### config.mk
export PLATFORM = asap7
export DESIGN_NAME = hazard_scoreboard
export DESIGN_NICKNAME = d
export VERILOG_FILES = /design/src/rtl/hazard_scoreboard_pkg.sv /design/src/rtl/hazard_scoreboard_match.sv /design/src/rtl/hazard_scoreboard.sv
export SDC_FILE = /design/constraint.sdc
export NUM_CORES = 1
export LEC_CHECK = 0
export BUFFER_PORTS_ARGS = -buffer_cell BUFx2_ASAP7_75t_R
export CORE_ASPECT_RATIO = 1.25
export CORE_MARGIN = 1
export CORE_UTILIZATION = 59
export CORNER = BC
export CTS_BUF_LIST = BUFx8_ASAP7_75t_R
export CTS_CLUSTER_DIAMETER = 25
export DETAILED_ROUTE_END_ITERATION = 10
export PLACE_DENSITY = 0.84
export SLEW_MARGIN = 20
export SYNTH_ARGS = -nofsm -noshare
export SYNTH_HDL_FRONTEND = slang
export SYNTH_SLANG_ARGS = --single-unit
### constraint.sdc
# times in ps, capacitances in fF
create_clock -name clk -period 450 [get_ports clk]
set_clock_uncertainty 10 [all_clocks]
set_input_delay 45 -clock clk [delete_from_list [all_inputs] [get_ports clk]]
set_output_delay 45 -clock clk [all_outputs]
set_load 10 [all_outputs]
### src/rtl/hazard_scoreboard_pkg.sv
// Shared constants for the Tuse/Tnew hazard scoreboard.
//   DEF_*   : default geometry (3 tracked stages E/M/W, 5-bit register addresses,
//             3-bit Tuse/Tnew, 32-bit stall counter)
//   FWD_*   : forward-select encodings; FWD_RF means "use the regfile value"
// The "operand unused" marker (TUSE_NONE) is the all-ones Tuse value of whatever
// width the instance uses, so it is written as '1 where it is needed.
package hazard_scoreboard_pkg;

  localparam int unsigned DEF_STAGES = 3;
  localparam int unsigned DEF_REGW   = 5;
  localparam int unsigned DEF_TW     = 3;
  localparam int unsigned DEF_CNTW   = 32;

  localparam int unsigned FWD_RF = 0;
  localparam int unsigned FWD_E  = 1;
  localparam int unsigned FWD_M  = 2;
  localparam int unsigned FWD_W  = 3;

endpackage

### src/rtl/hazard_scoreboard_match.sv
// Youngest-match priority encoder for one D-stage source operand.
//   valid/a3/tnew : tracked entries, index 0 = youngest (E stage)
//   addr/tuse     : operand register address and Tuse (all-ones = not read)
//   hit           : some valid entry writes addr (never for $0 or unused operands)
//   idx           : index of the youngest matching entry
//   hit_tnew      : remaining Tnew of that entry
module hazard_scoreboard_match
  import hazard_scoreboard_pkg::*;
#(
  parameter int unsigned STAGES = DEF_STAGES,
  parameter int unsigned REGW   = DEF_REGW,
  parameter int unsigned TW     = DEF_TW,
  parameter int unsigned IDXW   = (STAGES > 1) ? $clog2(STAGES) : 1
) (
  input  logic [STAGES-1:0]           valid,
  input  logic [STAGES-1:0][REGW-1:0] a3,
  input  logic [STAGES-1:0][TW-1:0]   tnew,
  input  logic [REGW-1:0]             addr,
  input  logic [TW-1:0]               tuse,
  output logic                        hit,
  output logic [IDXW-1:0]             idx,
  output logic [TW-1:0]               hit_tnew
);

  logic used;
  assign used = (addr != '0) && (tuse != '1);

  always_comb begin
    hit      = 1'b0;
    idx      = '0;
    hit_tnew = '0;
    // Scan oldest to youngest so the youngest match is the last one written.
    for (int k = STAGES - 1; k >= 0; k--) begin
      if (used && valid[k] && (a3[k] == addr)) begin
        hit      = 1'b1;
        idx      = IDXW'(k);
        hit_tnew = tnew[k];
      end
    end
  end

endmodule

### src/rtl/hazard_scoreboard.sv
// Tuse/Tnew hazard unit beside the D stage of the pipeline.
//   clk, reset        : rising-edge clock, asynchronous active-low reset
//   d_a1/d_a2         : D-stage rs/rt addresses
//   d_tuse_rs/_rt     : Tuse of each operand, all-ones = operand not read
//   d_regwrite/d_a3   : D-stage instruction writes register d_a3
//   d_tnew            : D-stage Tnew counted from D
//   ext_stall         : external D-stall request
//   flush             : clear every tracked entry at the next edge
//   stall             : freeze PC/IF-ID and inject a bubble into E
//   fwd_sel_rs/_rt    : 0 = regfile, k = entry k-1 (1 = E, 2 = M, ...)
//   stall_cnt         : saturating count of hazard-caused stall cycles
module hazard_scoreboard
  import hazard_scoreboard_pkg::*;
#(
  parameter int unsigned STAGES = DEF_STAGES,
  parameter int unsigned REGW   = DEF_REGW,
  parameter int unsigned TW     = DEF_TW,
  parameter int unsigned CNTW   = DEF_CNTW,
  parameter int unsigned SELW   = $clog2(STAGES + 1)
) (
  input  logic            clk,
  input  logic            reset,
  input  logic [REGW-1:0] d_a1,
  input  logic [REGW-1:0] d_a2,
  input  logic [TW-1:0]   d_tuse_rs,
  input  logic [TW-1:0]   d_tuse_rt,
  input  logic            d_regwrite,
  input  logic [REGW-1:0] d_a3,
  input  logic [TW-1:0]   d_tnew,
  input  logic            ext_stall,
  input  logic            flush,
  output logic            stall,
  output logic [SELW-1:0] fwd_sel_rs,
  output logic [SELW-1:0] fwd_sel_rt,
  output logic [CNTW-1:0] stall_cnt
);

  localparam int unsigned IDXW = (STAGES > 1) ? $clog2(STAGES) : 1;

  function automatic logic [TW-1:0] dec_sat(input logic [TW-1:0] v);
    return (v == '0) ? '0 : v - 1'b1;
  endfunction

  logic [STAGES-1:0]           valid_q;
  logic [STAGES-1:0][REGW-1:0] a3_q;
  logic [STAGES-1:0][TW-1:0]   tnew_q;
  logic [CNTW-1:0]             stall_cnt_q;

  logic            hit_rs, hit_rt;
  logic [IDXW-1:0] idx_rs, idx_rt;
  logic [TW-1:0]   tnew_rs, tnew_rt;
  logic            hazard_rs, hazard_rt, hazard;

  hazard_scoreboard_match #(
    .STAGES (STAGES),
    .REGW   (REGW),
    .TW     (TW),
    .IDXW   (IDXW)
  ) u_match_rs (
    .valid    (valid_q),
    .a3       (a3_q),
    .tnew     (tnew_q),
    .addr     (d_a1),
    .tuse     (d_tuse_rs),
    .hit      (hit_rs),
    .idx      (idx_rs),
    .hit_tnew (tnew_rs)
  );

  hazard_scoreboard_match #(
    .STAGES (STAGES),
    .REGW   (REGW),
    .TW     (TW),
    .IDXW   (IDXW)
  ) u_match_rt (
    .valid    (valid_q),
    .a3       (a3_q),
    .tnew     (tnew_q),
    .addr     (d_a2),
    .tuse     (d_tuse_rt),
    .hit      (hit_rt),
    .idx      (idx_rt),
    .hit_tnew (tnew_rt)
  );

  assign hazard_rs = hit_rs && (tnew_rs > d_tuse_rs);
  assign hazard_rt = hit_rt && (tnew_rt > d_tuse_rt);
  assign hazard    = hazard_rs | hazard_rt;

  // Gated by reset so an external request cannot show a stall while reset is held.
  assign stall = reset & (hazard | ext_stall);

  // Only a value already produced (tnew==0) is forwarded from here; a pending one
  // with tnew<=tuse gets picked up further down the pipe.
  assign fwd_sel_rs = (hit_rs && tnew_rs == '0) ? SELW'(idx_rs) + SELW'(FWD_E) : SELW'(FWD_RF);
  assign fwd_sel_rt = (hit_rt && tnew_rt == '0) ? SELW'(idx_rt) + SELW'(FWD_E) : SELW'(FWD_RF);

  assign stall_cnt = stall_cnt_q;

  always_ff @(posedge clk or negedge reset) begin
    if (!reset) begin
      valid_q <= '0;
      a3_q    <= '0;
      tnew_q  <= '0;
    end else if (flush) begin
      valid_q <= '0;
      a3_q    <= '0;
      tnew_q  <= '0;
    end else begin
      for (int k = 1; k < STAGES; k++) begin
        valid_q[k] <= valid_q[k-1];
        a3_q[k]    <= a3_q[k-1];
        tnew_q[k]  <= dec_sat(tnew_q[k-1]);
      end
      if (!stall) begin
        valid_q[0] <= d_regwrite && (d_a3 != '0);
        a3_q[0]    <= d_a3;
        tnew_q[0]  <= dec_sat(d_tnew);
      end else begin
        valid_q[0] <= 1'b0;
        a3_q[0]    <= '0;
        tnew_q[0]  <= '0;
      end
    end
  end

  always_ff @(posedge clk or negedge reset) begin
    if (!reset) begin
      stall_cnt_q <= '0;
    end else if (hazard && (stall_cnt_q != '1)) begin
      stall_cnt_q <= stall_cnt_q + 1'b1;
    end
  end

endmodule

### asap7_excerpts/config.mk
# Some lines of asap7/config.mk
# A value set with ?= is a default, which the design's own settings replace.
export DONT_USE_CELLS          = *x1p*_ASAP7* *xp*_ASAP7*
export DONT_USE_CELLS          += SDF* ICG*
export MIN_ROUTING_LAYER       ?= M2
export MIN_CLK_ROUTING_LAYER   ?= M4
export MAX_ROUTING_LAYER       ?= M7
### asap7_excerpts/tech.lef
# Some lines of asap7/lef/asap7_tech_1x_201209.lef
LAYER M1
  TYPE ROUTING ;
  DIRECTION VERTICAL ;
  PITCH 0.036 ;
  WIDTH 0.018 ;
END M1
LAYER M2
  TYPE ROUTING ;
  DIRECTION HORIZONTAL ;
  WIDTH 0.018 ;
  PITCH 0.045 0.036 ;
END M2
LAYER M3
  TYPE ROUTING ;
  DIRECTION VERTICAL ;
  PITCH 0.036 ;
  WIDTH 0.018 ;
END M3
LAYER M4
  TYPE ROUTING ;
  DIRECTION HORIZONTAL ;
  PITCH 0.048 ;
  WIDTH 0.024 ;
END M4
LAYER M5
  TYPE ROUTING ;
  DIRECTION VERTICAL ;
  PITCH 0.048 ;
  WIDTH 0.024 ;
END M5
LAYER M6
  TYPE ROUTING ;
  DIRECTION HORIZONTAL ;
  PITCH 0.064 ;
  WIDTH 0.032 ;
END M6
LAYER M7
  TYPE ROUTING ;
  DIRECTION VERTICAL ;
  PITCH 0.064 ;
  WIDTH 0.032 ;
  TYPE ROUTING ;
  DIRECTION VERTICAL ;
END M7
# Some lines of asap7/lef/asap7sc7p5t_28_R_1x_220121a.lef
SITE asap7sc7p5t
  CLASS CORE ;
  SIZE 0.054 BY 0.270 ;
END asap7sc7p5t
### asap7_excerpts/setRC.tcl
# Some lines of asap7/setRC.tcl
# kohm/um and fF/um, for estimates until the routed wires are extracted.
set_layer_rc -layer M2 -resistance 4.62311E-02 -capacitance 1.84542E-01
set_layer_rc -layer M3 -resistance 3.63251E-02 -capacitance 1.53955E-01
set_layer_rc -layer M4 -resistance 2.03083E-02 -capacitance 1.89434E-01
set_layer_rc -layer M5 -resistance 1.93005E-02 -capacitance 1.71593E-01
set_layer_rc -layer M6 -resistance 1.18619E-02 -capacitance 1.76146E-01
set_layer_rc -layer M7 -resistance 1.25311E-02 -capacitance 1.47030E-01
set_wire_rc -signal -resistance 3.23151E-02 -capacitance 1.73323E-01
set_wire_rc -clock -resistance 5.13971E-02 -capacitance 1.44549E-01
### asap7_excerpts/cells.lib
/* Excerpt of the cell library that the flow read, with its values unchanged. It holds, for a
   selection of cell families, the type with the most instances after synthesis of run 1. It also
   covers part of the worst setup path after synthesis of run 1. Delay tables are given for some
   arcs of that path, cut to the rows and columns near its slews and loads. All files have the units
   and conditions of the first. Other cells, attributes and tables are omitted. */
/* asap7/lib/NLDM/asap7sc7p5t_INVBUF_RVT_FF_nldm_220122.lib.gz */
library (asap7sc7p5t_INVBUF_RVT_FF_nldm_211120) {
  delay_model : table_lookup;
  capacitive_load_unit (1,ff);
  leakage_power_unit : "1pW";
  time_unit : "1ps";
  voltage_unit : "1V";
  nom_temperature : 0;
  nom_voltage : 0.77;
  operating_conditions (PVT_0P77V_0C) {
    process : 1;
    temperature : 0;
    voltage : 0.77;
  }
  lu_table_template (delay_template_7x7_x1) {
    variable_1 : input_net_transition;
    variable_2 : total_output_net_capacitance;
  }
  cell (BUFx6f_ASAP7_75t_R) {
    area : 0.1458;
    pin (Y) {
      direction : output;
      function : "A";
      max_capacitance : 184.32;
      timing () {
        related_pin : "A";
        timing_sense : positive_unate;
        timing_type : combinational;
        cell_fall (delay_template_7x7_x1) {
          index_1 ("5, 10, 20, 40");
          index_2 ("2.88, 5.76, 11.52");
          values ( \
            "11.6621, 13.293, 16.0337", \
            "13.3651, 14.9841, 17.745", \
            "16.4406, 18.0847, 20.795", \
            "20.8547, 22.59, 25.426" \
          );
        }
      }
    }
    pin (A) {
      direction : input;
      capacitance : 1.33316;
    }
  }
  cell (INVx1_ASAP7_75t_R) {
    area : 0.04374;
    leakage_power () {
      value : 32.6162;
    }
    pin (Y) {
      direction : output;
      function : "!A";
      max_capacitance : 46.08;
    }
    pin (A) {
      direction : input;
      capacitance : 0.683716;
    }
  }
}
/* asap7/lib/NLDM/asap7sc7p5t_SIMPLE_RVT_FF_nldm_211120.lib.gz */
library (asap7sc7p5t_SIMPLE_RVT_FF_nldm_250407) {
  lu_table_template (delay_template_7x7) {
    variable_1 : input_net_transition;
    variable_2 : total_output_net_capacitance;
  }
  cell (AND2x2_ASAP7_75t_R) {
    area : 0.08748;
    cell_leakage_power : 91.3895;
    leakage_power () {
      value : 91.3895;
    }
    pin (Y) {
      direction : output;
      function : "(A * B)";
      max_capacitance : 92.16;
      timing () {
        related_pin : "B";
        timing_sense : positive_unate;
        timing_type : combinational;
        cell_fall (delay_template_7x7) {
          index_1 ("5, 10");
          index_2 ("1.44, 2.88");
          values ( \
            "13.9294, 16.1726", \
            "15.5715, 17.8149" \
          );
        }
      }
    }
    pin (A) {
      direction : input;
      capacitance : 0.565527;
    }
    pin (B) {
      direction : input;
      capacitance : 0.577011;
    }
  }
  cell (AND3x1_ASAP7_75t_R) {
    area : 0.08748;
    pin (Y) {
      direction : output;
      function : "(A * B * C)";
      max_capacitance : 46.08;
      timing () {
        related_pin : "C";
        timing_sense : positive_unate;
        timing_type : combinational;
        cell_fall (delay_template_7x7) {
          index_1 ("5, 10");
          index_2 ("0.72, 1.44");
          values ( \
            "11.4215, 13.3751", \
            "13.1027, 15.0537" \
          );
        }
      }
    }
    pin (A) {
      direction : input;
      capacitance : 0.653322;
    }
    pin (B) {
      direction : input;
      capacitance : 0.612447;
    }
    pin (C) {
      direction : input;
      capacitance : 0.645417;
    }
  }
  cell (OR4x2_ASAP7_75t_R) {
    area : 0.11664;
    pin (Y) {
      direction : output;
      function : "(A) + (B) + (C) + (D)";
      max_capacitance : 92.16;
      timing () {
        related_pin : "D";
        timing_sense : positive_unate;
        timing_type : combinational;
        cell_fall (delay_template_7x7) {
          index_1 ("5, 10, 20, 40");
          index_2 ("2.88, 5.76");
          values ( \
            "34.883, 40.1276", \
            "35.6892, 40.9294", \
            "37.1541, 42.398", \
            "39.7872, 45.0362" \
          );
        }
      }
    }
    pin (A) {
      direction : input;
      capacitance : 0.656953;
    }
    pin (B) {
      direction : input;
      capacitance : 0.61397;
    }
    pin (C) {
      direction : input;
      capacitance : 0.611683;
    }
    pin (D) {
      direction : input;
      capacitance : 0.629715;
    }
  }
  cell (OR5x1_ASAP7_75t_R) {
    area : 0.11664;
    pin (Y) {
      direction : output;
      function : "(A) + (B) + (C) + (D) + (E)";
      max_capacitance : 46.08;
      timing () {
        related_pin : "C";
        timing_sense : positive_unate;
        timing_type : combinational;
        cell_fall (delay_template_7x7) {
          index_1 ("10, 20, 40");
          index_2 ("0.72, 1.44, 2.88");
          values ( \
            "30.6795, 33.8577, 39.0094", \
            "32.4741, 35.6496, 40.7989", \
            "35.7405, 38.9704, 44.1566" \
          );
        }
      }
    }
    pin (A) {
      direction : input;
      capacitance : 0.56734;
    }
    pin (B) {
      direction : input;
      capacitance : 0.522478;
    }
    pin (C) {
      direction : input;
      capacitance : 0.520474;
    }
    pin (D) {
      direction : input;
      capacitance : 0.52088;
    }
    pin (E) {
      direction : input;
      capacitance : 0.561649;
    }
  }
  cell (XNOR2x1_ASAP7_75t_R) {
    area : 0.17496;
    pin (Y) {
      direction : output;
      function : "(A * B) + (!A * !B)";
      max_capacitance : 46.08;
      timing () {
        related_pin : "B";
        timing_sense : non_unate;
        timing_type : combinational;
        cell_rise (delay_template_7x7) {
          index_1 ("5, 10, 20");
          index_2 ("0.72, 1.44");
          values ( \
            "7.48955, 9.42992", \
            "8.69749, 10.626", \
            "10.4827, 12.7339" \
          );
        }
      }
    }
    pin (A) {
      direction : input;
      capacitance : 1.68122;
    }
    pin (B) {
      direction : input;
      capacitance : 1.69924;
    }
  }
  cell (XNOR2x2_ASAP7_75t_R) {
    area : 0.16038;
    cell_leakage_power : 154.365;
    leakage_power () {
      value : 154.365;
    }
    pin (Y) {
      direction : output;
      function : "(A * B) + (!A * !B)";
      max_capacitance : 92.16;
    }
    pin (A) {
      direction : input;
      capacitance : 1.08224;
    }
    pin (B) {
      direction : input;
      capacitance : 1.01434;
    }
  }
}
/* asap7/lib/NLDM/asap7sc7p5t_SEQ_RVT_FF_nldm_220123.lib */
library (asap7sc7p5t_SEQ_RVT_FF_nldm_220123) {
  lu_table_template (delay_template_7x7) {
    variable_1 : input_net_transition;
    variable_2 : total_output_net_capacitance;
  }
  cell (DFFASRHQNx1_ASAP7_75t_R) {
    area : 0.37908;
    leakage_power () {
      value : 190.671;
    }
    pin (QN) {
      direction : output;
      function : "IQN";
      max_capacitance : 46.08;
      timing () {
        related_pin : "CLK";
        timing_sense : non_unate;
        timing_type : rising_edge;
        cell_fall (delay_template_7x7) {
          index_1 ("5, 10");
          index_2 ("2.88, 5.76, 11.52");
          values ( \
            "46.7566, 56.3899, 71.9257", \
            "48.2945, 57.9249, 73.4601" \
          );
        }
      }
    }
    pin (CLK) {
      direction : input;
      capacitance : 0.503152;
    }
    pin (D) {
      direction : input;
      capacitance : 0.623429;
    }
    pin (RESETN) {
      direction : input;
      capacitance : 0.802909;
    }
    pin (SETN) {
      direction : input;
      capacitance : 1.16446;
    }
    ff (IQN,IQNN) {
      clear : "!SETN";
      clocked_on : "CLK";
      next_state : "!D";
      preset : "!RESETN";
    }
  }
}
==> Yosys cells after proc, flatten, opt, wreduce, memory -nomap -nowiden <==
Index checks and enable logic that the tools add are counted.
W data, S select, Z words.
{ "word_totals": {"output_inout_bits": 37, "register_bits": 59, "input_bits": 29} }
{ "classes": {"muxes": 29, "addsub": 6, "magnitude_cmp": 2, "eq_ne": 9, "n_reduce_logical": 28, "bitwise_logic": 3} }
{ "ops": {"columns": ["op", "count"], "rows": [
  ["$mux W3", 11],
  ["$add A32 B1 Y32 const B", 1],
  ["$ne A32 B32 Y1 const B", 1],
  ["$eq A5 B5 Y1", 6],
  ["$logic_and A1 B1 Y1", 20],
  ["$mux W2", 8],
  ["$logic_not A3 Y1", 5],
  ["$mux W15", 1],
  ["$reduce_bool A5 Y1", 3],
  ["$mux W9", 1],
  ["$sub A3 B1 Y3 const B", 3],
  ["$mux W1", 7],
  ["$gt A3 B3 Y1", 2],
  ["$ne A3 B3 Y1 const B", 2],
  ["$mux W5", 1],
  ["$add A2 B1 Y2 const B", 2],
  ["$or A1 B1 Y1", 2],
  ["$and A1 B1 Y1", 1]
]} }

==> Logic depth before layout (Yosys ltp) <==
Gate-level depths: netlist of run 1.
{ "logic_depth": {"depth_word": 14, "depth_mapped": 11, "ltp_nobuf": 9} }

==> By module <==
Synthesis of run 1 repeated with hierarchy kept, for this count alone.
{ "hier_totals": {"hier_cells": 408, "hier_area_um2": 55.477} }
{ "modules_own_cells": {"columns": ["module", "area_each_um2", "cells_per_inst", "instances"], "rows": [
  ["hazard_scoreboard", 42.151, 286, 1],
  ["hazard_scoreboard_match", 6.663, 61, 2]
]} }

==> Worst setup path after synthesis of run 1 <==
No wires, ideal clock.
{ "synth_path": {"path_kind": "register -> register", "from": "register stall_cnt_q[0] (netlist: stall_cnt[0])", "to": "register stall_cnt_q[17] (netlist: stall_cnt[17])", "path_slack_ps": 107.6, "period_less_slack_ps": 342.4, "stages_incl_launch_ff": 11, "n_path_buf": 1, "setup_time_ps": 15.4, "arrival_time_ps": 317.0, "cell_sequence": "DFFASRHQNx1 OR4x1 OR5x1 OR5x1 OR5x1 OR2x2 OR4x2 BUFx6f AND3x1 AND2x2 XNOR2x1"} }
{ "synth_between": {"elab_chain_cells": 2, "elab_cells_between_ends": 3, "cone_classes": "add/sub (1); eq/ne (1); reduce/logical (1)"} }
{ "synth_lines": {"columns": ["item", "line", "text"], "rows": [
  ["start: declaration", "hazard_scoreboard.sv:47", "logic [CNTW-1:0] stall_cnt_q;"],
  ["start signal: assignment", "hazard_scoreboard.sv:131", "stall_cnt_q <= stall_cnt_q + 1'b1;"],
  ["parallel branches: the longest is 2 deep, another holds $add A32 B1 Y32", null, null]
]} }
Several ways; the timed one is not identified.
A chain may end at the register's enable or synchronous reset.

==> Worst setup path after layout of run 1 <==
{ "layout_path": {"from": "register a3_q[9] (netlist name)", "to": "output stall"} }
{ "layout_between": {"elab_chain_cells": 9, "elab_cells_between_ends": 19, "cone_classes": "order compare (2); eq/ne (2); mux (8); bitwise (3); reduce/logical (4)"} }
{ "layout_lines": {"columns": ["item", "line", "text"], "rows": [
  ["start: declaration", "hazard_scoreboard.sv:45", "logic [STAGES-1:0][REGW-1:0] a3_q;"],
  ["start signal: indexed assignment", "hazard_scoreboard.sv:112", "a3_q[k] <= a3_q[k-1];"],
  ["$eq A5 B5 Y1", "hazard_scoreboard_match.sv:34", "if (used && valid[k] && (a3[k] == addr)) begin"],
  ["$logic_and A1 B1 Y1", "hazard_scoreboard_match.sv:34", null],
  ["$mux W3 (2 in a row)", "hazard_scoreboard_match.sv:34", null],
  ["$gt A3 B3 Y1, on equally long branches", "hazard_scoreboard.sv:86, hazard_scoreboard.sv:87", null],
  ["$logic_and A1 B1 Y1, on equally long branches", "hazard_scoreboard.sv:86, hazard_scoreboard.sv:87", null],
  ["$or A1 B1 Y1 *", "hazard_scoreboard.sv:88", "assign hazard = hazard_rs | hazard_rt;"],
  ["$or A1 B1 Y1 *", "hazard_scoreboard.sv:91", "assign stall = reset & (hazard | ext_stall);"],
  ["$and A1 B1 Y1 *", "hazard_scoreboard.sv:91", null],
  ["end: declaration", "hazard_scoreboard.sv:32", "output logic stall,"]
]} }
Every way passes the cells marked *; elsewhere a longest branch is shown, timed or not.

==> Cells and area after synthesis of run 1, for the excerpt's cell types <==
{ "synth_cell_usage": {"columns": ["cell", "count", "area_um2"], "rows": [
  ["DFFASRHQNx1", 59, 22.366],
  ["INVx1", 50, 2.187],
  ["XNOR2x2", 38, 6.094],
  ["AND2x2", 25, 2.187],
  ["AND3x1", 24, 2.100],
  ["XNOR2x1", 7, 1.225],
  ["OR5x1", 7, 0.816],
  ["BUFx6f", 1, 0.146],
  ["OR4x2", 1, 0.117],
  ["other types (28)", 139, 15.688],
  ["total", 351, 52.925]
]} }

==> Slew, load and delay along the worst setup path after synthesis of run 1 <==
No wires, ideal clock.
{ "synth_path_start": {"path_kind": "register -> register", "launch_clock_arrival_ps": 0.0} }
{ "synth_arcs": {"columns": ["cell", "arc", "edges", "in_slew_ps", "fanout", "load_cap_fF", "cell_delay_ps"], "rows": [
  ["DFFASRHQNx1", "CLK to QN", "rise to fall", 0.0, 4, 3.64, 47.8],
  ["OR4x1", "D to Y", "fall to fall", 30.4, 3, 2.24, 34.6],
  ["OR5x1", "D to Y", "fall to fall", 17.9, 3, 2.97, 41.8],
  ["OR5x1", "C to Y", "fall to fall", 23.1, 2, 1.61, 36.8],
  ["OR5x1", "D to Y", "fall to fall", 16.3, 3, 1.90, 37.8],
  ["OR2x2", "B to Y", "fall to fall", 17.7, 4, 3.06, 22.8],
  ["OR4x2", "D to Y", "fall to fall", 12.2, 6, 4.38, 38.7],
  ["BUFx6f", "A to Y", "fall to fall", 19.9, 10, 7.03, 18.6],
  ["AND3x1", "C to Y", "fall to fall", 9.7, 2, 1.21, 14.3],
  ["AND2x2", "B to Y", "fall to fall", 9.6, 1, 1.70, 15.9],
  ["XNOR2x1", "B to Y", "fall to rise", 8.1, 1, 0.62, 8.0]
]} }
{ "synth_path_end": {"arrival_time_ps": 317.0, "required_time_ps": 424.6, "path_slack_ps": 107.6} }

==> impl_metrics.toml, run 1 <==
[global_routing]
grt_max_degree = 54
grt_pass1_wl_um = 1671
grt_overflow = 0
grt_usage = 0.09997
grt_pass1_vias = 3653

[worst_setup_path]
required_ps = 395
rr_worst_depth = 9
r2r_start = "stall_cnt[0]"
setup.worst_path.end = "stall"
startpoint = "a3_q[9]"
crit_top_cell = "AND4x1"
worstReg2RegEnd = "stall_cnt[11]"
crit_slowest_cell = "DFFASRHQNx1"
max_stage_delay_ps = 51
end_kind = "output port"
crit_arrival_ps = 324
regToRegSetupSlack_ps = 76
crit_chain = "XOR2x2, AND4x1, AND4x1, AOI211x1, OA33x2, AOI221x1, AO211x2, OA21x2, BUFx2"
cp-start-kind = "flip-flop"
worstSetupPathType = "flip-flop to output port"
worst-path-max-fanout = 7

[clock_network]
htree_levels = 3
post_cts_resized = 0
cts_tree = "built"
clk_latency_ps = 40
clk_pin_slew_ps = 11
cts_setup_buffers = 0
cts_sinks = 59
clockBufferDepth = 2
cts-buffers-inserted = 9
cts_root_buf = "BUFx8"

[floorplan]
dieArea_um2 = 131.8
start_util = 0.6123
die_y_um = 12.59
ios = 66
die_x_um = 10.47
rows = 38
core_um2 = 86.43

[synthesis]
synth_top_area_frac = 0.4226
synth_area_leader_cell = "DFFASRHQNx1"
synthFlopType = "DFFASRHQNx1"
ys_top_cells_by_count = "DFFASRHQNx1 (59), INVx1 (50), XNOR2x2 (38), AND2x2 (25), NOR2x1 (25)"
synth-async-reset-ratio = 1.000
synth.most_common_cell = "DFFASRHQNx1"
ys_seq_area_frac = 0.4226
synth-seq-cells = 59
syn_area_um2 = 52.93
ys_warn_count = 1
yosys-top-cells-area = "DFFASRHQNx1 (42%), XNOR2x2 (12%), AND2x2 (4.1%), INVx1 (4.1%), NOR2x1 (4.1%)"
synth.distinct_cells = 37
avgSynthCellArea_um2 = 0.1508
synthCells = 351

[placed_design]
gp_congestion = 0.5704
hpwl_um = 815.1
postPlaceCellArea_um2 = 61.94
dp_cells = 544
io_buffers = 65

[timing]
drv_slew = 0
period_minus_slack_ps = 378.7
fmax_mhz = 2641
finalSetupViolCount = 0
rsz0062_at_grt = "no"
hold_violations = 0
setup_tns_ps = 0
fin_crit_sh = 0.8414
whs_ps = 5.948
slew_headroom = 0.5704
max_slew.worst_pin.slew_ps = 137.5

[routing]
firstDrtPassIters = 3
wl_m2_um = 311
drcViolationCount = 0
routedWlPerCell_um = 1.848
vias = 3620
top_layer_used = "M5"
wl_m4_um = 98
drt_wl_total_um = 1037
drt_iter0_markers = 43
wl_m3_um = 571
ant_nets = 0
drt-vias-per-instance = 6.453

[pwr]
peakVddDrop_v = 0.003988
power.density_nw_per_um2 = 13240
power_leakage_nw = 36.77

[final_layout]
fillers = 433
layout.nets = 509
antennaDiodeCount = 0
synthToLayoutAreaGrowth_pct = 21.19
final_cell_count_no_fill = 561
utilization = 0.7421
design_area_um2 = 64.14
drive_gt1_frac = 0.3918

[job]
max_cap_violations = 0

[min_path]
hp-class = "input pin to flip-flop"

[outcome]
status = "complete, no violations"
-- sequential cells by signal, summed over array words and instances (netlist names) --
name	flops
a3_q	15
stall_cnt	32
tnew_q	9
valid_q	3
-- cell type report --
type	count	area, um2	area share
Tie cell	59	2.581	0.04024
Clock inverter	6	0.3791	0.005910
Tap cell	76	2.216	0.03455
Multi-Input combinational cell	233	27.67	0.4315
Clock buffer	10	1.750	0.02728
Timing Repair Buffer	68	4.986	0.07774
Sequential cell	59	22.37	0.3487
Inverter	50	2.187	0.03410
-- report_power, final --
| group | total (mW) | internal, mW | switching (mW) |
|---|---|---|---|
| logic | 0.392 | 0.149 | 0.244 |
| clock network | 0.182 | 0.105 | 0.0769 |
| registers | 0.275 | 0.225 | 0.0508 |
-- placed cells by master (no fill, tap or decap), drive strengths merged, types with 2 or more instances in the layout --
master,Yosys,final
XNOR2,45,45
OR4,7,7
NOR3,4,4
AND5,2,2
BUF,8,78
OA21,10,10
OR3,9,9
OA211,8,8
TIEHI,1,59
OAI22,2,2
OR5,7,7
AO31,2,2
NOR2,25,25
XOR2,12,12
INV,50,56
AOI21,7,7
DFFASRHQN,59,59
AND2,27,27
OAI21,2,2
AND3,25,25
AND4,14,14
NAND2,5,5
OR2,5,5
AOI211,5,5
AO21,3,3
-- how the worst min path moves through the flow --
stage,slack [ps],start,endpoint,cells past startpoint
2_1_floorplan,18,reset,a3_q[0],0
3_3_place_gp,31,valid_q[0],valid_q[1],1
3_5_place_dp,31,stall_cnt[30],stall_cnt[30],1
4_1_cts,5,d_regwrite,valid_q[0],2
5_1_grt,5,d_regwrite,valid_q[0],2
6_report,6,d_regwrite,valid_q[0],2
-- critical path, delay by kind of cell (launching register included) --
kind	cells	cell delay, ps
AO/OA/AOI/OAI	5	103
AND/OR/NAND/NOR	2	70
flip-flops	1	51
XOR/XNOR	1	30
buffers and inverters	1	27
-- cell families after synthesis --
| kind of cell | Yosys count | synth area share |
|---|---|---|
| buffers and inverters | 58 | 0.05372 |
| other | 1 | 0.0008264 |
| XOR/XNOR | 57 | 0.1747 |
| AO/OA/AOI/OAI | 44 | 0.1088 |
| AND/OR/NAND/NOR | 131 | 0.2369 |
| adder cells (fa/ha/maj) | 1 | 0.002479 |
| flip-flops | 59 | 0.4226 |
-- routing by layer --
layer,GRT usage,vias up
M5,0.04881,0
M4,0.03056,50
M1,-,1364
M7,0,-
M6,0,0
M2,0.1792,1975
M3,0.2274,231
-- through the flow --
stage	total power [mW]	setup WS, ps
finish	0.8493	71.35
global route	0.8719	62.65
CTS	0.8517	71.30
detailed placement	0.6694	81.35
global placement	0.6639	87.81
floorplan	0.5891	107.6
-- repair_timing --
item	in CTS	in global routing
hold buffers	1	0
setup endpoints to repair	0	0
endpoints found under the hold margin	6	0
Note: power is estimated with default switching activity, not from simulation.
==> inputs of run 2 (changes only) <==
--- a/config.mk
+++ b/config.mk
@@ -8,12 +8,12 @@
 export BUFFER_PORTS_ARGS = -buffer_cell BUFx2_ASAP7_75t_R
 export CORE_ASPECT_RATIO = 1.25
 export CORE_MARGIN = 1
-export CORE_UTILIZATION = 59
+export CORE_UTILIZATION = 53
 export CORNER = BC
 export CTS_BUF_LIST = BUFx8_ASAP7_75t_R
 export CTS_CLUSTER_DIAMETER = 25
 export DETAILED_ROUTE_END_ITERATION = 10
-export PLACE_DENSITY = 0.84
+export PLACE_DENSITY = 0.8
 export SLEW_MARGIN = 20
 export SYNTH_ARGS = -nofsm -noshare
 export SYNTH_HDL_FRONTEND = slang
==> constraint.sdc (replaced) <==
# times in ps, capacitances in fF
create_clock -name clk -period 310 [get_ports clk]
set_clock_uncertainty 10 [all_clocks]
set_input_delay 31 -clock clk [delete_from_list [all_inputs] [get_ports clk]]
set_output_delay 31 -clock clk [all_outputs]
set_load 10 [all_outputs]
==> impl_metrics.toml, run 2 (synthesized netlist as in run 1, its figures left out) <==
[worst_setup_path]
worstSetupPathType = "flip-flop to output port"
cp-start-kind = "flip-flop"
worst-path-max-fanout = 4
crit_family = "simple AND/OR/NAND/NOR gates"
max_stage_delay_ps = 46
crit_chain = "XNOR2x2, OR4x1, OR4x1, OR3x1, AOI22x1, MAJx2, AO211x2, OA21x2, BUFx6f"
crit_top_cell = "OR4x1"
required_ps = 269
end_kind = "output port"
critPathBufInv = 1
crit_slowest_cell = "DFFASRHQNx1"
crit_arrival_ps = 296

[floorplan]
die_y_um = 13.17
die_x_um = 10.94
core_um2 = 98.63
dieArea_um2 = 144.1
ios = 66
rows = 41
start_util = 0.5366

[clock_network]
cts_tree = "built"
cts-buffers-inserted = 9
clk_latency_ps = 40
cts_sinks = 59
clockBufferDepth = 2
clk_pin_slew_ps = 11
htree_levels = 3
cts_root_buf = "BUFx8"

[timing]
max_slew.worst_pin.slew_ps = 134.1
drv_slew = 0
fmax_mhz = 2968
period_minus_slack_ps = 336.9
layout_setup_ws_ps = -26.89
hold_violations = 0
setup_tns_ps = -550.4
fin_crit_sh = 1.087
rsz0062_at_grt = "yes"
whs_ps = 3.031
finalSetupViolCount = 37
slew_headroom = 0.5811

[min_path]
hp-class = "input pin to flip-flop"

[outcome]
violations = "setup timing"
status = "finished, violations left"

[final_layout]
multiInputGateArea_um2 = 28.78
final_cell_mix = "BUFx2 (68), DFFASRHQNx1 (59), TIEHIx1 (59)"
fillers = 456
largest_reg_flops = 32
seq_area_um2 = 22.37
synthToLayoutAreaGrowth_pct = 37.05
antennaDiodeCount = 0
layout_commonest_cell = "BUFx2"
drive_gt1_frac = 0.4728
layout.nets = 576

[global_routing]
grt_overflow = 0
grt_pass1_vias = 3865
grt_pass1_wl_um = 1808
grt_usage = 0.09856
grt_max_degree = 57

[routing]
drt_wl_total_um = 1123
firstDrtPassIters = 4
drt_iter0_markers = 50
vias = 3907
routedWlPerCell_um = 1.771
drcViolationCount = 0
ant_nets = 0
drt-vias-per-instance = 6.162

[pwr]
peakVddDrop_v = 0.007552
power.density_nw_per_um2 = 18680
power_leakage_nw = 46.74

[placed_design]
gp_congestion = 0.5642
hpwl_um = 824
io_buffers = 65

[job]
max_cap_violations = 0
==> run 2: layer usage <==
layer	wire, um	track usage
M4	93	0.03244
M2	343	0.1767
M3	643	0.2318
M6	0	0
M7	0	0
M5	43	0.03477
==> run 2: layout make-up <==
type	instances	area share
multi-input cells	234	0.3968
clock buffers	13	0.03136
tie cells	59	0.03558
clock inverters	3	0.003216
well taps	82	0.03296
inverters	50	0.03015
repair buffers	134	0.1616
flip-flops and latches	59	0.3083
==> run 2: final timing paths <==
| kind | from | end | slack (ps) | cells after the start |
|---|---|---|---|---|
| max in group asynchronous | reset | stall_cnt[11] | 222 | 3 |
| worst max-delay path | a3_q[11] | stall | -27 | 9 |
| min in group asynchronous | reset | tnew_q[1] | 7 | 3 |
| worst min register to register | valid_q[0] | valid_q[1] | 32 | 1 |
| worst min-delay path | d_tnew[2] | tnew_q[0] | 3 | 2 |
| worst max register to register | a3_q[11] | stall_cnt[4] | -23 | 11 |
==> run 2: timing repair <==
action	CTS	global route
pin swaps	31	10
hold buffers	8	0
resized for setup	43	0
endpoints found under the setup margin	31	38
endpoints found under the hold margin	9	0
gates cloned	5	0
setup buffers	8	1
==> run 2: through the flow <==
step / util / cell area (um2) / std cells / total power [mW] / setup slack [ps]
floorplan: - / 55.51 / 409 / 0.8546 / -27.55
global placement: 0.6733 / 66.41 / 597 / 1.024 / -7.692
detailed placement: 0.6733 / 66.41 / 597 / 1.030 / -9.351
CTS: 0.7360 / 72.59 / 634 / 1.353 / -29.94
global route: 0.7354 / 72.54 / 634 / 1.390 / -35.09
finish: 0.7354 / 72.54 / 634 / 1.355 / -26.89
==> run 2: power by group <==
part	leakage (nW)	switching (mW)	total, mW	internal [mW]
registers	6.87	0.0545	0.380	0.326
logic	37.7	0.396	0.670	0.274
clock network	2.14	0.112	0.305	0.193
==> inputs of run 3 (changes only) <==
--- a/config.mk
+++ b/config.mk
@@ -13,8 +13,10 @@
 export CTS_BUF_LIST = BUFx8_ASAP7_75t_R
 export CTS_CLUSTER_DIAMETER = 25
 export DETAILED_ROUTE_END_ITERATION = 10
-export PLACE_DENSITY = 0.8
+export PLACE_DENSITY = 0.79
 export SLEW_MARGIN = 20
 export SYNTH_ARGS = -nofsm -noshare
 export SYNTH_HDL_FRONTEND = slang
+export SYNTH_HIERARCHICAL = 1
+export SYNTH_MINIMUM_KEEP_SIZE = 0
 export SYNTH_SLANG_ARGS = --single-unit
==> impl_metrics.toml, run 3 <==
[worst_setup_path]
crit_arrival_ps = 306
crit_chain = "INVx2, INVx2, AO222x2, OR4x1, OA211x2, OA22x2, OA211x2, OA21x2, BUFx6f, OA31x2, BUFx6f"
r2r_start = "a3_q[7]"
required_ps = 269
rr_worst_depth = 13
setup.worst_path.end = "stall"
worstSetupPathType = "flip-flop to output port"
regToRegSetupSlack_ps = -24
end_kind = "output port"
startpoint = "a3_q[7]"
max_stage_delay_ps = 45
worstReg2RegEnd = "stall_cnt[15]"
cp-start-kind = "flip-flop"
worst-path-max-fanout = 4
crit_slowest_cell = "DFFASRHQNx1"

[synthesis]
synthFlopType = "DFFASRHQNx1"
ys_warn_count = 34
avgSynthCellArea_um2 = 0.1360
synth_area_leader_cell = "DFFASRHQNx1"
synth.most_common_cell = "INVx1"
synth.distinct_cells = 34
yosys-top-cells-area = "DFFASRHQNx1 (40%), INVx1 (8.0%), XNOR2x2 (7.2%), NOR2x1 (4.9%), OA211x2 (3.8%)"
synthCells = 408
synth-async-reset-ratio = 1.000
synth_top_area_frac = 0.4032
ys_top_cells_by_count = "INVx1 (101), DFFASRHQNx1 (59), NOR2x1 (31), XNOR2x2 (25), AND2x2 (23)"
synth-seq-cells = 59
ys_seq_area_frac = 0.4032
syn_area_um2 = 55.48

[clock_network]
clockBufferDepth = 2
cts_sinks = 59
cts_tree = "built"
clk_pin_slew_ps = 12
clk_latency_ps = 40
cts-buffers-inserted = 9
cts_root_buf = "BUFx8"
htree_levels = 3

[global_routing]
grt_usage = 0.1006
grt_pass1_wl_um = 1919
grt_max_degree = 60
grt_pass1_vias = 4261
grt_overflow = 0

[placed_design]
postPlaceCellArea_um2 = 68.10
hpwl_um = 913.5
gp_congestion = 0.6161
io_buffers = 65

[final_layout]
drive_gt1_frac = 0.4377
design_area_um2 = 72.96
largest_reg_flops = 32
layout.nets = 618
synthToLayoutAreaGrowth_pct = 31.51
utilization = 0.7092
antennaDiodeCount = 0
fillers = 539
layout_commonest_cell = "INVx1"
final_cell_mix = "INVx1 (95), BUFx2 (66), DFFASRHQNx1 (59), TIEHIx1 (59), BUFx3 (40)"

[job]
max_cap_violations = 0

[floorplan]
die_y_um = 13.44
start_util = 0.5393
dieArea_um2 = 149.8
ios = 66
rows = 42
die_x_um = 11.15
core_um2 = 102.9

[pwr]
seqPwrFrac = 0.370
p_int_uw = 390.5
power.density_nw_per_um2 = 7793
swShare = 0.3130
power.net_switching_uw = 178.0
power_uw = 568.6
peakVddDrop_v = 0.003577
power_frac_clock = 0.469
pwr-share-comb = 0.161
power_leakage_nw = 45.22

[routing]
routedWlPerCell_um = 1.739
drt_iter0_markers = 170
drt_wl_total_um = 1179
drt-vias-per-instance = 6.305
firstDrtPassIters = 4
drcViolationCount = 0
ant_nets = 0
vias = 4275

[timing]
max_slew.worst_pin.slew_ps = 172.7
period_minus_slack_ps = 347.0
setup_tns_ps = -572.3
whs_ps = 1.646
hold_violations = 0
rsz0062_at_grt = "yes"
drv_slew = 0
fmax_mhz = 2881
finalSetupViolCount = 42
layout_setup_ws_ps = -37.05
fin_crit_sh = 1.120
slew_headroom = 0.4603

[outcome]
violations = "setup timing"
status = "finished, violations left"

[min_path]
hp-class = "input pin to flip-flop"
## run 3: repair_timing
item | in CTS | in global routing
hold buffers | 6 | 0
pin swaps | 14 | 13
endpoints found under the setup margin | 38 | 46
setup buffers | 7 | 4
gates cloned | 2 | 0
gates resized for setup | 34 | 3
hold endpoints to repair | 6 | 0
## run 3: power by group through the flow
stage                     sequential [mW]  combinational [mW]  clock [mW]
after floorplan                     0.215              0.0549           0
after global placement              0.215              0.0839           0
after detailed placement            0.215              0.0849           0
after CTS                           0.211              0.0901       0.267
after global routing                0.211              0.0959       0.277
final                               0.211              0.0916       0.266
## run 3: worst max-delay path: cells and delay by family (launching register included)
family / cells / cell delay [ps]
AO/OA/AOI/OAI: 6 / 136
buffers and inverters: 4 / 52
AND/OR/NAND/NOR: 1 / 30
flip-flops: 1 / 45
## run 3: metal layers
| layer | part of all wire | wire, um | up-vias | global-route usage |
|---|---|---|---|---|
| M5 | 0.041 | 48 | 0 | 0.03583 |
| M2 | 0.32 | 376 | 2322 | 0.1901 |
| M6 | 0 | 0 | 0 | 0 |
| M1 | - | - | 1653 | - |
| M7 | 0 | 0 | - | 0 |
| M4 | 0.095 | 112 | 49 | 0.03598 |
| M3 | 0.54 | 642 | 251 | 0.2258 |
## run 3: how the worst min path moves through the flow
| stage | start | slack (ps) | cells after the start | end |
|---|---|---|---|---|
| floorplan | reset | 4 | 0 | a3_q[0] |
| global placement | a3_q[4] | 27 | 1 | a3_q[9] |
| detailed placement | a3_q[4] | 27 | 1 | a3_q[9] |
| CTS | d_regwrite | 1 | 3 | valid_q[0] |
| global route | d_regwrite | 0.5 | 3 | valid_q[0] |
| finish | d_tnew[2] | 2 | 2 | tnew_q[0] |
## run 3: through the flow
step / worst slack (ps) / cells
floorplan: -2.820 / 466
global placement: -6.948 / 645
detailed placement: -9.122 / 645
CTS: -35.10 / 676
global route: -43.42 / 678
finish: -37.05 / 678
## run 3: area by class of cell
| cell class | instances | area (um2) | share of cell area |
|---|---|---|---|
| sequential | 59 | 22.37 | 0.3066 |
| inverter | 101 | 4.520 | 0.06195 |
| timing repair buffer | 120 | 10.35 | 0.1419 |
| clock inverter | 7 | 0.5395 | 0.007394 |
| multi-input combinational | 239 | 28.58 | 0.3917 |
| tap | 84 | 2.449 | 0.03357 |
| clock buffer | 9 | 1.575 | 0.02158 |
| tie | 59 | 2.581 | 0.03537 |
## run 3: kinds of logic after synthesis
logic type	count (synthesis)	synth area share
simple gates	128	0.2234
buf+inv	110	0.09540
compound gates	70	0.1598
flops	59	0.4032
xor+xnor	40	0.1175
other cells	1	0.0007884
